[config.mk]
export PLATFORM = ihp-sg13g2
export DESIGN_NAME = alt_ddrx_refresh_timer
export DESIGN_NICKNAME = d
export VERILOG_FILES = /design/src/rtl/alt_ddrx_refresh_timer.sv
export SDC_FILE = /design/constraint.sdc
export NUM_CORES = 1
export LEC_CHECK = 0
export ABC_AREA = 1
export BUFFER_PORTS_ARGS = -buffer_cell sg13g2_buf_2
export CAP_MARGIN = 15
export CORE_MARGIN = 22
export CORE_UTILIZATION = 58
export CTS_CLUSTER_DIAMETER = 120
export CTS_CLUSTER_SIZE = 4
export DETAILED_ROUTE_END_ITERATION = 6
export PLACE_DENSITY = 0.78
export SETUP_SLACK_MARGIN = 0.4
export SLEW_MARGIN = 40
export SYNTH_ARGS = -nofsm -noshare
export SYNTH_HDL_FRONTEND = slang
export SYNTH_SLANG_ARGS = --single-unit
[constraint.sdc]
create_clock -name ctl_clk -period 2.5 [get_ports ctl_clk]
set_input_delay 0.125 -clock ctl_clk [delete_from_list [all_inputs] [get_ports ctl_clk]]
set_output_delay 0.125 -clock ctl_clk [all_outputs]
set_load 0.03 [all_outputs]
[src/rtl/alt_ddrx_refresh_timer.sv]
// rtl/alt_ddrx_refresh_timer.sv - periodic auto-refresh scheduler with owed-refresh accounting
module alt_ddrx_refresh_timer #(
    parameter int MEM_IF_TREFI     = 1950,
    parameter int INIT_DELAY       = 64,
    parameter int MAX_PENDING      = 8,
    parameter int URGENT_THRESHOLD = 6,
    parameter int CNT_WIDTH        = 16
) (
    input  logic       ctl_clk,
    input  logic       ctl_reset_n,
    input  logic       ctl_cal_success,
    input  logic       local_refresh_req,
    input  logic       refresh_ack,
    output logic       refresh_req,
    output logic       refresh_urgent,
    output logic [3:0] refresh_pending,
    output logic       refresh_overflow,
    output logic       timer_active
);

    typedef enum logic [1:0] {
        S_IDLE   = 2'd0,
        S_INIT   = 2'd1,
        S_ACTIVE = 2'd2
    } state_t;

    localparam logic [CNT_WIDTH-1:0] TREFI_RELOAD = CNT_WIDTH'(MEM_IF_TREFI - 1);
    localparam logic [CNT_WIDTH-1:0] INIT_RELOAD  = CNT_WIDTH'((INIT_DELAY > 0) ? INIT_DELAY - 1 : 0);
    localparam logic [4:0]           MAX_P        = 5'(MAX_PENDING);
    localparam logic [3:0]           URGENT_P     = 4'(URGENT_THRESHOLD);

    state_t               state, state_nxt;
    logic [CNT_WIDTH-1:0] cnt, cnt_nxt;
    logic [3:0]           pend_nxt;
    logic                 ovf_nxt;
    logic                 tick;
    logic [4:0]           sum;

    // Next-state, interval counter and owed-refresh arithmetic with saturation
    always_comb begin
        state_nxt = state;
        cnt_nxt   = cnt;
        pend_nxt  = refresh_pending;
        ovf_nxt   = refresh_overflow;
        tick      = 1'b0;
        sum       = 5'd0;
        case (state)
            S_IDLE: begin
                cnt_nxt  = '0;
                pend_nxt = 4'd0;
                if (ctl_cal_success) begin
                    if (INIT_DELAY == 0) begin
                        state_nxt = S_ACTIVE;
                        cnt_nxt   = TREFI_RELOAD;
                    end else begin
                        state_nxt = S_INIT;
                        cnt_nxt   = INIT_RELOAD;
                    end
                end
            end
            S_INIT: begin
                if (!ctl_cal_success) begin
                    state_nxt = S_IDLE;
                    cnt_nxt   = '0;
                    pend_nxt  = 4'd0;
                end else if (cnt == '0) begin
                    state_nxt = S_ACTIVE;
                    cnt_nxt   = TREFI_RELOAD;
                end else begin
                    cnt_nxt = cnt - 1'b1;
                end
            end
            S_ACTIVE: begin
                if (!ctl_cal_success) begin
                    state_nxt = S_IDLE;
                    cnt_nxt   = '0;
                    pend_nxt  = 4'd0;
                end else begin
                    // Reload on the tick edge itself so the period is exactly MEM_IF_TREFI
                    tick    = (cnt == '0);
                    cnt_nxt = tick ? TREFI_RELOAD : cnt - 1'b1;
                    sum     = {1'b0, refresh_pending} + 5'(tick) + 5'(local_refresh_req)
                              - 5'(refresh_ack && (refresh_pending != 4'd0));
                    if (sum > MAX_P) begin
                        pend_nxt = MAX_P[3:0];
                        ovf_nxt  = 1'b1;
                    end else begin
                        pend_nxt = sum[3:0];
                    end
                end
            end
            default: begin
                state_nxt = S_IDLE;
                cnt_nxt   = '0;
                pend_nxt  = 4'd0;
            end
        endcase
    end

    // State, counter and registered outputs, all derived from the next-state values
    always_ff @(posedge ctl_clk) begin
        if (!ctl_reset_n) begin
            state            <= S_IDLE;
            cnt              <= '0;
            refresh_pending  <= 4'd0;
            refresh_overflow <= 1'b0;
            refresh_req      <= 1'b0;
            refresh_urgent   <= 1'b0;
            timer_active     <= 1'b0;
        end else begin
            state            <= state_nxt;
            cnt              <= cnt_nxt;
            refresh_pending  <= pend_nxt;
            refresh_overflow <= ovf_nxt;
            refresh_req      <= (pend_nxt != 4'd0);
            refresh_urgent   <= (pend_nxt >= URGENT_P);
            timer_active     <= (state_nxt == S_ACTIVE);
        end
    end

endmodule

---- Word-level counts from Yosys, hierarchy flattened ----
Index checks and enable logic that the tools add are counted.
cells by class
  add/subtract/negate cells ............... 4
  magnitude comparators ................... 2
  eq/ne operators ......................... 3
  mux-type cells .......................... 13
  reductions and logical operators ........ 7
operators with widths
  cell                                                                                  number
  16-bit two-way mux                                                                    2
  16-bit case mux with 2 select lines                                                   1
  16-bit zero test                                                                      1
  16-bit by 1-bit subtractor with 16-bit output (second input constant)                 1
  4-bit two-way mux                                                                     3
  2-bit two-way mux                                                                     4
  4-bit case mux with 2 select lines                                                    1
  4-bit nonzero test                                                                    2
  6-bit two-way mux                                                                     1
  2-bit case mux with 3 select lines                                                    1
  4-bit by 1-bit adder with 5-bit output                                                1
  5-bit by 1-bit adder with 5-bit output                                                1
  5-bit by 4-bit > comparator with 1-bit output (second input constant)                 1
  5-bit by 1-bit subtractor with 5-bit output                                           1
  2-bit == test (second input constant)                                                 2
  4-bit by 3-bit greater-or-equal comparator with 1-bit output (second input constant)  1
  3-bit AND reduction                                                                   1
  2-bit by 1-bit == test with 1-bit output (second input constant)                      1
  2-bit zero test                                                                       1
  2-bit OR reduction                                                                    1
  1-bit logical AND                                                                     1
word-level totals
  flip-flop bits (word level) ............. 26
  input bits .............................. 5
  output and inout port bits .............. 8
  word-level logic and storage cells ...... 36

---- Logic depth before layout (Yosys ltp) ----
Gate-level depths: netlist of the first run.
  depth after elaboration ................. 9
  mapped depth ............................ 20
  gate-level depth less buffers ........... 19

---- Worst setup path after synthesis of the first run ----
No wires, ideal clock.
  kind .................................... register -> register
  start point ............................. register cnt[0]
  end point ............................... register refresh_req
  setup time .............................. 0.117 ns
  arrival ................................. 1.835 ns
  data required time ...................... 2.383 ns
  setup slack ............................. 0.547 ns
  cell stages (with the launch flop) ...... 18
  buffers on the path ..................... 1
  clock period less this slack ............ 1.953 ns
  cell sequence ........................... dfrbpq_1 > nor2_2 > nand4_1 > nor3_2 > nand4_1 > nor3_2 > nand4_1 > buf_4 > nor2_1 > a21oi_2 > nor2b_2 > nand2_2 > nand3_1 > nand3_1 > a21oi_1 > nand3_1 > nor2_1 > nor2b_1
between the ends
  cells in the longest elaborated chain, start to end .. 9
RTL lines
  element                                          RTL line  source
  start: declaration                               33        logic [CNT_WIDTH-1:0] cnt, cnt_nxt;
  start signal: assignment                         112       cnt <= cnt_nxt;
  16-bit zero test (*)                             80        tick = (cnt == '0);
  4-bit by 1-bit adder with 5-bit output (*)       82        sum = {1'b0, refresh_pending} + 5'(tick) + 5'(local_refresh_req)
  5-bit by 1-bit adder with 5-bit output (*)       82
  5-bit by 1-bit subtractor with 5-bit output (*)  83        - 5'(refresh_ack && (refresh_pending != 4'd0));
  5-bit by 4-bit > comparator with 1-bit output    84        if (sum > MAX_P) begin
  4-bit two-way mux (*)                            84
  4-bit two-way mux (*)                            74        if (!ctl_cal_success) begin
  4-bit case mux with 2 select lines (*)           47        case (state)
  4-bit nonzero test (*)                           115       refresh_req <= (pend_nxt != 4'd0);
  end signal: assignment                           115
  end: declaration                                 14        output logic refresh_req,
Every way passes the cells marked *; elsewhere a longest branch is shown, timed or not.
A chain may end at the register's enable or synchronous reset.

---- Final worst setup path of the first run ----
  start point ............................. register cnt[0]
  end point ............................... register refresh_urgent
between the ends
  cells in the longest elaborated chain, start to end .. 9
RTL lines
  element                                                           RTL line  source
  16-bit zero test (*)                                              80
  4-bit by 1-bit adder with 5-bit output (*)                        82
  5-bit by 1-bit adder with 5-bit output (*)                        82
  5-bit by 1-bit subtractor with 5-bit output (*)                   83
  5-bit by 4-bit > comparator with 1-bit output                     84
  4-bit two-way mux (*)                                             84
  4-bit two-way mux (*)                                             74
  4-bit case mux with 2 select lines (*)                            47
  4-bit by 3-bit greater-or-equal comparator with 1-bit output (*)  116       refresh_urgent <= (pend_nxt >= URGENT_P);
  end signal: assignment                                            116
  end: declaration                                                  15        output logic refresh_urgent,
Marks and branches as above.

==> results of run 1 <==
## cell usage in the layout, fill, tap and decap left out, drive strengths merged
cell    Yosys  layout
o21ai       8       8
a21oi      16      16
and2        2       2
dfrbpq     25      25
nand3       6       6
xnor2       6       6
xor2        3       3
nor3        7       7
nor4        1       1
buf         1      49
nor2       21      21
inv        27      30
tiehi       1      25
a21o        1       1
nand2b      3       3
nor2b      10      10
nand2      22      22
nand4       4       4
## final cells by class
class	instances	area [sq um]
repair buffers	44	354
tie cells	25	181
flip-flops and latches	25	1230
inverters	27	149
clock buffers	5	45.4
clock inverters	3	16.3
multi-input cells	110	1090
fillers	175	826
## path summary, 6_finish.rpt
check	start	end	slack, ps	cells after the start
worst max-delay path	cnt[0]	refresh_urgent	270	18
worst min-delay path	ctl_reset_n	refresh_req	80	2
worst max register to register	cnt[0]	refresh_urgent	270	18
worst min register to register	cnt[15]	cnt[15]	300	2
## power by group through the flow
| stage | clock network (uW) | logic (uW) | registers (uW) |
|---|---|---|---|
| finish | 128 | 101 | 554 |
| global route | 145 | 110 | 552 |
| CTS | 133 | 77.6 | 552 |
| detailed placement | 0 | 60.0 | 564 |
| global placement | 0 | 57.5 | 564 |
| floorplan | 0 | 50.5 | 563 |
## cells by family after synthesis
family	after synthesis	synth area share [%]
AOI/OAI and AO/OA	25	9.92
xor gates and xnor gates	9	5.37
buffers and inverters	28	6.64
DFF	25	50.3
other	1	0.298
and+or+nand+nor	76	27.4
## synth_stat cells
cell,n,area [sq um]
o21ai_1,8,72.6
a21oi_1,14,127
a21o_1,1,12.7
and2_1,2,18.1
tiehi,1,7.26
nor3_1,5,45.4
xnor2_1,6,87.1
nor4_1,1,10.9
nor2_2,1,10.9
a21oi_2,2,29.0
nand2_2,4,43.5
nor2b_1,9,81.6
nand2_1,18,131
nor2_1,20,145
dfrbpq_1,25,1220
nand3_1,6,54.4
nand4_1,4,43.5
xor2_1,3,43.5
nand2b_2,2,29.0
buf_4,1,14.5
inv_1,27,147
nor3_2,2,32.7
nor2b_2,1,12.7
nand2b_1,1,9.07
## metrics by stage
| step | hold slack [ps] | cell area [sq um] | instances | power, uW |
|---|---|---|---|---|
| finish | 83.4 | 3060 | 239 | 783 |
| global route | 80.2 | 3060 | 239 | 807 |
| CTS | 77.5 | 2910 | 227 | 762 |
| detailed placement | 272 | 2710 | 200 | 624 |
| global placement | 265 | 2710 | 200 | 622 |
| floorplan | 215 | 2610 | 188 | 614 |
## registers in the layout, summed over array words and instances (netlist names)
register,cells
state,1
timer_active,1
refresh_urgent,1
refresh_overflow,1
cnt,16
refresh_pending,4
refresh_req,1
## routing by layer
| metal | global-route usage, % | part of all wire [%] |
|---|---|---|
| Metal5 | 0 | 0 |
| Metal4 | 0.400 | 7.9 |
| Metal3 | 7.37 | 40 |
| Metal2 | 13.5 | 52 |
## critical path, stage by stage, from the launching register on
cell and delay (ps):
dfrbpq_2 230, nor2_2 70, nand4_1 170, nor3_2 140
nand4_1 130, buf_1 110, nor3_2 120, nand4_1 110
buf_2 130, xnor2_1 110, xor2_1 190, nor2b_1 130
nor2b_1 110, nand2_1 90, nand2_2 60, nand2_2 70
a21oi_2 80, nand2b_2 60, nand2b_2 30
## repair_timing
| action | in CTS | in global routing |
|---|---|---|
| setup buffers | 19 | 12 |
| gates resized for setup | 0 | 19 |
| pin swaps | 4 | 13 |
| hold buffers | 0 | 0 |
| endpoints found under the setup margin | 7 | 10 |
==> impl_metrics.env, run 1 <==
export IMPL_die_area_sq_um=11800
export IMPL_clockBufferDepth=2
export IMPL_switching_share_pct=18.6
export IMPL_detail_route_antenna_nets=0
export IMPL_tightestPinTransition_ps=308
export IMPL_fanout_violations=0
export IMPL_cts_clk_slew_worst_paths_ps=80
export IMPL_ys_ff_latch=25
export IMPL_setup_viol=0
export IMPL_worstPathRequired_ps=2590
export IMPL_port_buffers=12
export IMPL_fp_dieH_um=109
export IMPL_grtUsageTotal_pct=5.11
export IMPL_cts_sinks=25
export IMPL_h_tree_depth=2
export IMPL_fin_nets=243
export IMPL_grt_pass1_vias=1231
export IMPL_grt_max_degree=8
export IMPL_synth_area_per_cell_sq_um=14.8
export IMPL_hold_viol_final=0
export IMPL_synth_cells=164
export IMPL_vias=1284
export IMPL_fin_crit_sh_pct=89.2
export IMPL_wl_mm=4.71
export IMPL_maxCapViolCount=0
export IMPL_pin_count=13
export IMPL_clock_root_buffer="buf_2"
export IMPL_antenna_found_initial=0
export IMPL_metal4_length_um=370
export IMPL_p_sw_uw=146
export IMPL_final_max_slew_violation_count=0
export IMPL_overflow=0
export IMPL_finClkSkew_ps=13.4
export IMPL_firstDrtPassIters=4
export IMPL_die_x_um=109
export IMPL_avgViaCountPerCell=5.37
export IMPL_hpwl_mm=3.00
export IMPL_ys_seq_area_share_pct=50.3
export IMPL_critPathCaptureType="flip-flop"
export IMPL_seqPwrFrac_pct=70.7
export IMPL_slew_headroom_pct=87.7
export IMPL_yosysWarnings=1
export IMPL_ir_drop_v=0.00224
export IMPL_worstPathArrival_ps=2320
export IMPL_drt_initial_drc_count=120
export IMPL_clk_insertion_delay_late_ps=210
export IMPL_metal2_length_mm=2.46
export IMPL_worstSetupPathType="reg2reg"
export IMPL_row_count=16
export IMPL_grt_pass1_wl_mm=6.86
export IMPL_pwr_density_cell_nw_per_um2=255
export IMPL_cts_buffers=5
export IMPL_gp_congestion=0.496
export IMPL_outcome="finished clean"
export IMPL_worstSetupStartpointType="flip-flop"
export IMPL_drc=0
export IMPL_synth_area_sq_um=2430
export IMPL_diodes=0
export IMPL_cp_max_fo=4
export IMPL_wl_metal3_mm=1.88
export IMPL_drive_gt1_share_pct=20.5
export IMPL_tap_cells=0
export IMPL_dp_slack_ps=126
export IMPL_p_clk_share_pct=16.3
export IMPL_setup_ws_ps=269
export IMPL_p_leak_uw=0.0656
export IMPL_rsz0062_at_grt="yes"
export IMPL_p_comb_share_pct=12.9
export IMPL_final_util_pct=78.8
export IMPL_hold_class="in2reg"
export IMPL_max_freq_mhz=448
export IMPL_cts_tree="done"
export IMPL_core_area_sq_um=3890
export IMPL_internal_power_uw=637
export IMPL_initial_utilization_pct=62.5
export IMPL_wire_per_inst_um=19.7
export IMPL_min_period_ps=2230
export IMPL_area_growth_pct=26.0
export IMPL_tns_ps=0
export IMPL_synthDistinctLibCells=24
No activity file was read; power rests on OpenSTA's default activity.
==> run 2, diff against run 1 <==
--- a/config.mk
+++ b/config.mk
@@ -14,7 +14,6 @@
 export CTS_CLUSTER_SIZE = 4
 export DETAILED_ROUTE_END_ITERATION = 6
 export PLACE_DENSITY = 0.78
-export SETUP_SLACK_MARGIN = 0.4
 export SLEW_MARGIN = 40
 export SYNTH_ARGS = -nofsm -noshare
 export SYNTH_HDL_FRONTEND = slang
==> impl_metrics.env, run 2 (same netlist as run 1, synthesis figures left out) <==
export IMPL_outcome="finished clean"
export IMPL_finClkSkew_ps=11.2
export IMPL_switching_share_pct=17.1
export IMPL_grt_pass1_vias=1129
export IMPL_maxCapViolCount=0
export IMPL_reg2reg_from="cnt[0]"
export IMPL_r2r_slack_ps=280
export IMPL_p_comb_share_pct=8.7
export IMPL_gp_congestion=0.496
export IMPL_critPathCaptureType="flip-flop"
export IMPL_rsz0062_at_grt="no"
export IMPL_drc=0
export IMPL_drt_initial_drc_count=34
export IMPL_cts_clk_slew_worst_paths_ps=80
export IMPL_hold_viol_final=0
export IMPL_seqPwrFrac_pct=74.3
export IMPL_p_leak_uw=0.0781
export IMPL_diodes=0
export IMPL_avgViaCountPerCell=5.18
export IMPL_clk_insertion_delay_late_ps=200
export IMPL_drive_gt1_share_pct=14.2
export IMPL_tns_ps=0
export IMPL_firstDrtPassIters=4
export IMPL_min_period_ps=2220
export IMPL_die_x_um=109
export IMPL_final_common_cell="inv_1"
export IMPL_cts_sinks=25
export IMPL_fp_dieH_um=109
export IMPL_internal_power_uw=617
export IMPL_largest_register="cnt"
export IMPL_fin_nets=215
export IMPL_worstPathArrival_ps=2310
export IMPL_grt_pass1_wl_mm=6.21
export IMPL_p_clk_share_pct=17.0
export IMPL_pin_count=13
export IMPL_antenna_found_initial=0
export IMPL_h_tree_depth=2
export IMPL_fanout_violations=0
export IMPL_core_area_sq_um=3890
export IMPL_vias=1092
export IMPL_tightestPinTransition_ps=244
export IMPL_cts_tree="done"
export IMPL_hold_class="in2reg"
export IMPL_slew_headroom_pct=90.3
export IMPL_wl_mm=3.66
export IMPL_final_max_slew_violation_count=0
export IMPL_place_inst=200
export IMPL_cts_resized=0
export IMPL_initial_utilization_pct=62.5
export IMPL_ir_drop_v=0.00367
export IMPL_fin_crit_sh_pct=88.7
export IMPL_largest_reg_flops=16
export IMPL_clock_root_buffer="buf_2"
export IMPL_grt_max_degree=8
export IMPL_cp_max_fo=4
export IMPL_overflow=0
export IMPL_hpwl_mm=3.00
export IMPL_detail_route_antenna_nets=0
export IMPL_tap_cells=0
export IMPL_max_freq_mhz=451
export IMPL_p_sw_uw=127
export IMPL_setup_viol=0
export IMPL_pwr_density_cell_nw_per_um2=266
export IMPL_top_regs="cnt (16), refresh_pending (4)"
export IMPL_wire_per_inst_um=17.4
export IMPL_row_count=16
export IMPL_stdcell_count=211
export IMPL_worstSetupPathType="reg2reg"
export IMPL_die_area_sq_um=11800
export IMPL_final_cell_mix="30 x inv_1, 25 x dfrbpq_1, 25 x tiehi, 20 x nor2_1"
export IMPL_area_growth_pct=14.8
export IMPL_cts_buffers=5
export IMPL_hp_start="ctl_reset_n"
export IMPL_startpoint="cnt[0]"
export IMPL_worstPathRequired_ps=2590
export IMPL_clockBufferDepth=2
export IMPL_worstSetupStartpointType="flip-flop"
export IMPL_grtUsageTotal_pct=4.62
export IMPL_port_buffers=12
## run 2: layer usage
layer   vias up  share of wire, %  routed length [um]  global-route usage [%]
Metal5        -                 0                   0                       0
Metal4        0               2.6                  97                       0
Metal3       21                44                1600                    6.98
Metal2      469                54                1960                    12.1
Metal1      602                 -                   -                       -
## run 2: worst max-delay path, cell delays in order, from the launching register on
cell and delay [ps]:
dfrbpq_1 230, nor2_2 100, nand4_1 230, nor3_2 130, nand4_1 180, nor3_2 140
nand4_1 130, buf_2 110, nor2_1 80, a21oi_2 50, nor2b_2 90, nand2_2 70
nand3_1 70, nand3_1 160, a21oi_1 140, nand3_1 100, nor2_1 70, nor2b_1 40
## run 2: layout make-up
| class | count | area (sq um) |
|---|---|---|
| tie cells | 25 | 181 |
| inverters | 27 | 147 |
| flip-flops and latches | 25 | 1220 |
| fillers | 197 | 1100 |
| multi-input cells | 110 | 1040 |
| clock inverters | 3 | 16.3 |
| clock buffers | 5 | 45.4 |
| repair buffers | 16 | 140 |
## run 2: repair_timing
item	in CTS	in global routing
hold buffers	0	0
endpoints found under the setup margin	0	6
setup buffers	0	3
## run 2: power groups by stage
| stage | Combinational, uW | Clock (uW) | Sequential, uW |
|---|---|---|---|
| after floorplan | 50.5 | 0 | 563 |
| after global placement | 57.5 | 0 | 564 |
| after detailed placement | 60.0 | 0 | 564 |
| after CTS | 60.2 | 133 | 552 |
| after global routing | 72.0 | 143 | 552 |
| final | 65.1 | 126 | 553 |
## run 2: path summary, 6_finish.rpt
| kind | cells past startpoint | endpoint |
|---|---|---|
| max | 17 | refresh_req |
| min | 2 | refresh_req |
| max reg2reg | 17 | refresh_req |
| min reg2reg | 2 | cnt[15] |
## run 2: metrics by stage
| stage | instance area [sq um] | utilization [%] | power [uW] | worst slack (ps) | hold WS, ps |
|---|---|---|---|---|---|
| finish | 2790 | 71.8 | 744 | 282 | 85.5 |
| global route | 2790 | 71.8 | 767 | 10.5 | 84.7 |
| floorplan | 2610 | - | 614 | 547 | 215 |
| detailed placement | 2710 | 69.6 | 624 | 126 | 272 |
| global placement | 2710 | 69.6 | 622 | 264 | 265 |
| CTS | 2770 | 71.2 | 745 | 92.0 | 77.5 |
==> run 3, diff against run 2 <==
--- a/config.mk
+++ b/config.mk
@@ -8,12 +8,14 @@
 export ABC_AREA = 1
 export BUFFER_PORTS_ARGS = -buffer_cell sg13g2_buf_2
 export CAP_MARGIN = 15
+export CELL_PAD_IN_SITES_DETAIL_PLACEMENT = 1
+export CELL_PAD_IN_SITES_GLOBAL_PLACEMENT = 2
 export CORE_MARGIN = 22
-export CORE_UTILIZATION = 58
+export CORE_UTILIZATION = 38
 export CTS_CLUSTER_DIAMETER = 120
 export CTS_CLUSTER_SIZE = 4
 export DETAILED_ROUTE_END_ITERATION = 6
-export PLACE_DENSITY = 0.78
+export PLACE_DENSITY = 0.77
 export SLEW_MARGIN = 40
 export SYNTH_ARGS = -nofsm -noshare
 export SYNTH_HDL_FRONTEND = slang
==> impl_metrics.env, run 3 (same netlist as run 1, synthesis figures left out) <==
export IMPL_row_count=20
export IMPL_tns_ps=0
export IMPL_max_freq_mhz=458
export IMPL_reg2reg_from="cnt[0]"
export IMPL_design_area_sq_um=2830
export IMPL_setup_ws_ps=316
export IMPL_grt_max_degree=8
export IMPL_p_leak_uw=0.187
export IMPL_metal4_length_um=57
export IMPL_min_to="refresh_req"
export IMPL_cts_clk_slew_worst_paths_ps=50
export IMPL_worstSetupPathType="reg2reg"
export IMPL_detail_route_antenna_nets=0
export IMPL_stdcell_count=212
export IMPL_drc=0
export IMPL_worstSetupStartpointType="flip-flop"
export IMPL_ir_drop_v=0.00357
export IMPL_drt_initial_drc_count=30
export IMPL_internal_power_uw=655
export IMPL_pwr_density_cell_nw_per_um2=280
export IMPL_min_period_ps=2180
export IMPL_tightestPinTransition_ps=254
export IMPL_initial_utilization_pct=40.4
export IMPL_die_area_sq_um=15400
export IMPL_vias=1100
export IMPL_cts_tree="done"
export IMPL_port_buffers=12
export IMPL_antenna_found_initial=0
export IMPL_avgViaCountPerCell=5.19
export IMPL_switching_share_pct=17.2
export IMPL_hpwl_mm=3.39
export IMPL_p_sw_uw=136
export IMPL_fanout_violations=0
export IMPL_cp_max_fo=4
export IMPL_rsz0062_at_grt="no"
export IMPL_place_inst=202
export IMPL_largest_reg_flops=16
export IMPL_wl_metal3_mm=1.65
export IMPL_h_tree_depth=2
export IMPL_metal2_length_mm=2.51
export IMPL_crit_slowest_cell="dfrbpq_1"
export IMPL_drive_gt1_share_pct=13.7
export IMPL_diodes=0
export IMPL_grt_pass1_vias=1188
export IMPL_finClkSkew_ps=4.57
export IMPL_wl_mm=4.21
export IMPL_cts_buffers=5
export IMPL_hp_start="ctl_reset_n"
export IMPL_placed_area_sq_um=2720
export IMPL_final_common_cell="inv_1"
export IMPL_outcome="finished clean"
export IMPL_final_max_slew_violation_count=0
export IMPL_crit_family="simple AND/OR/NAND/NOR gates"
export IMPL_p_comb_share_pct=8.4
export IMPL_core_area_sq_um=6020
export IMPL_r2r_slack_ps=320
export IMPL_hold_viol_final=0
export IMPL_top_regs="cnt (16), refresh_pending (4)"
export IMPL_worst_path_buf_inv=1
export IMPL_clockBufferDepth=2
export IMPL_grtUsageTotal_pct=4.15
export IMPL_final_util_pct=46.9
export IMPL_setup_viol=0
export IMPL_crit_path_max_incr_delay_ps=210
export IMPL_final_cell_mix="30 x inv_1, 25 x dfrbpq_1, 25 x tiehi, 20 x nor2_1, 18 x nand2_1"
export IMPL_worstPathRequired_ps=2580
export IMPL_r2r_end="refresh_req"
export IMPL_path_cells="nor2_2, nand4_1, nor3_2, nand4_1, nor3_2, nand4_1, buf_1, xnor2_1, xor2_1, nor2b_1, nor2b_1, nand2_1, nand2_2, a21oi_1, nand2_1, nor2_1, nor2b_1"
export IMPL_grt_pass1_wl_mm=7.16
export IMPL_overflow=0
export IMPL_tap_cells=0
export IMPL_hold_class="in2reg"
export IMPL_hold_depth=2
export IMPL_maxCapViolCount=0
export IMPL_worstPathArrival_ps=2260
export IMPL_clk_insertion_delay_late_ps=200
export IMPL_p_clk_share_pct=21.3
export IMPL_wire_per_inst_um=19.9
export IMPL_hold_buffers=0
export IMPL_clock_root_buffer="buf_4"
export IMPL_fp_dieH_um=124
export IMPL_r2r_cells=17
export IMPL_seqPwrFrac_pct=70.3
export IMPL_largest_register="cnt"
export IMPL_die_x_um=124
export IMPL_area_growth_pct=16.2
export IMPL_firstDrtPassIters=4
export IMPL_fin_crit_sh_pct=87.4
export IMPL_pin_count=13
export IMPL_slew_headroom_pct=89.9
export IMPL_gp_congestion=0.473
export IMPL_cts_sinks=25
export IMPL_dp_slack_ps=258
export IMPL_critPathCaptureType="flip-flop"
export IMPL_fin_nets=216
-- run 3: stage by stage --
stage,hold slack [ps],total power [uW]
floorplan,215,614
global placement,269,627
detailed placement,270,628
CTS,90.2,798
global route,83.3,824
finish,97.4,791
-- run 3: per-layer routing --
layer | share of wire, % | up-vias | GRT usage, %
Metal5 | 0 | - | 0
Metal4 | 1.4 | 0 | 0
Metal3 | 39 | 4 | 5.81
Metal2 | 60 | 485 | 11.5
Metal1 | - | 611 | -
-- run 3: power groups by stage --
stage          Combinational [uW]  Clock, uW  Sequential (uW)
2_1_floorplan                50.5          0              563
3_3_place_gp                 62.9          0              564
3_5_place_dp                 64.0          0              564
4_1_cts                      64.6        177              556
5_1_grt                      76.2        192              556
6_report                     66.4        168              556
-- run 3: worst max path at each step --
stage / from / endpoint / slack (ps) / depth (start not counted)
4_1_cts: cnt[0] / refresh_req / 230 / 16
2_1_floorplan: cnt[0] / refresh_req / 550 / 17
3_3_place_gp: cnt[0] / refresh_req / 330 / 16
5_1_grt: cnt[0] / refresh_req / 6 / 17
6_report: cnt[0] / refresh_req / 320 / 17
3_5_place_dp: cnt[0] / refresh_req / 260 / 16
-- run 3: final cells by class --
class | count | area (sq um)
Fill cell | 451 | 3200
Tie cell | 25 | 181
Clock buffer | 5 | 72.6
Inverter | 27 | 147
Timing Repair Buffer | 17 | 145
Sequential cell | 25 | 1220
Multi-Input combinational cell | 110 | 1040
Clock inverter | 3 | 16.3
-- run 3: repair_timing --
| action | in CTS | in global routing |
|---|---|---|
| setup buffers | 0 | 2 |
| endpoints found under the setup margin | 0 | 1 |
| gates resized for setup | 0 | 0 |
-- run 3: worst register-to-register path, delay by kind of cell, from the launching register on --
family | cells | stage delay, ps
and+or+nand+nor | 13 | 1390
xor gates and xnor gates | 2 | 230
DFF | 1 | 210
buffers and inverters | 1 | 120
AOI/OAI and AO/OA | 1 | 90
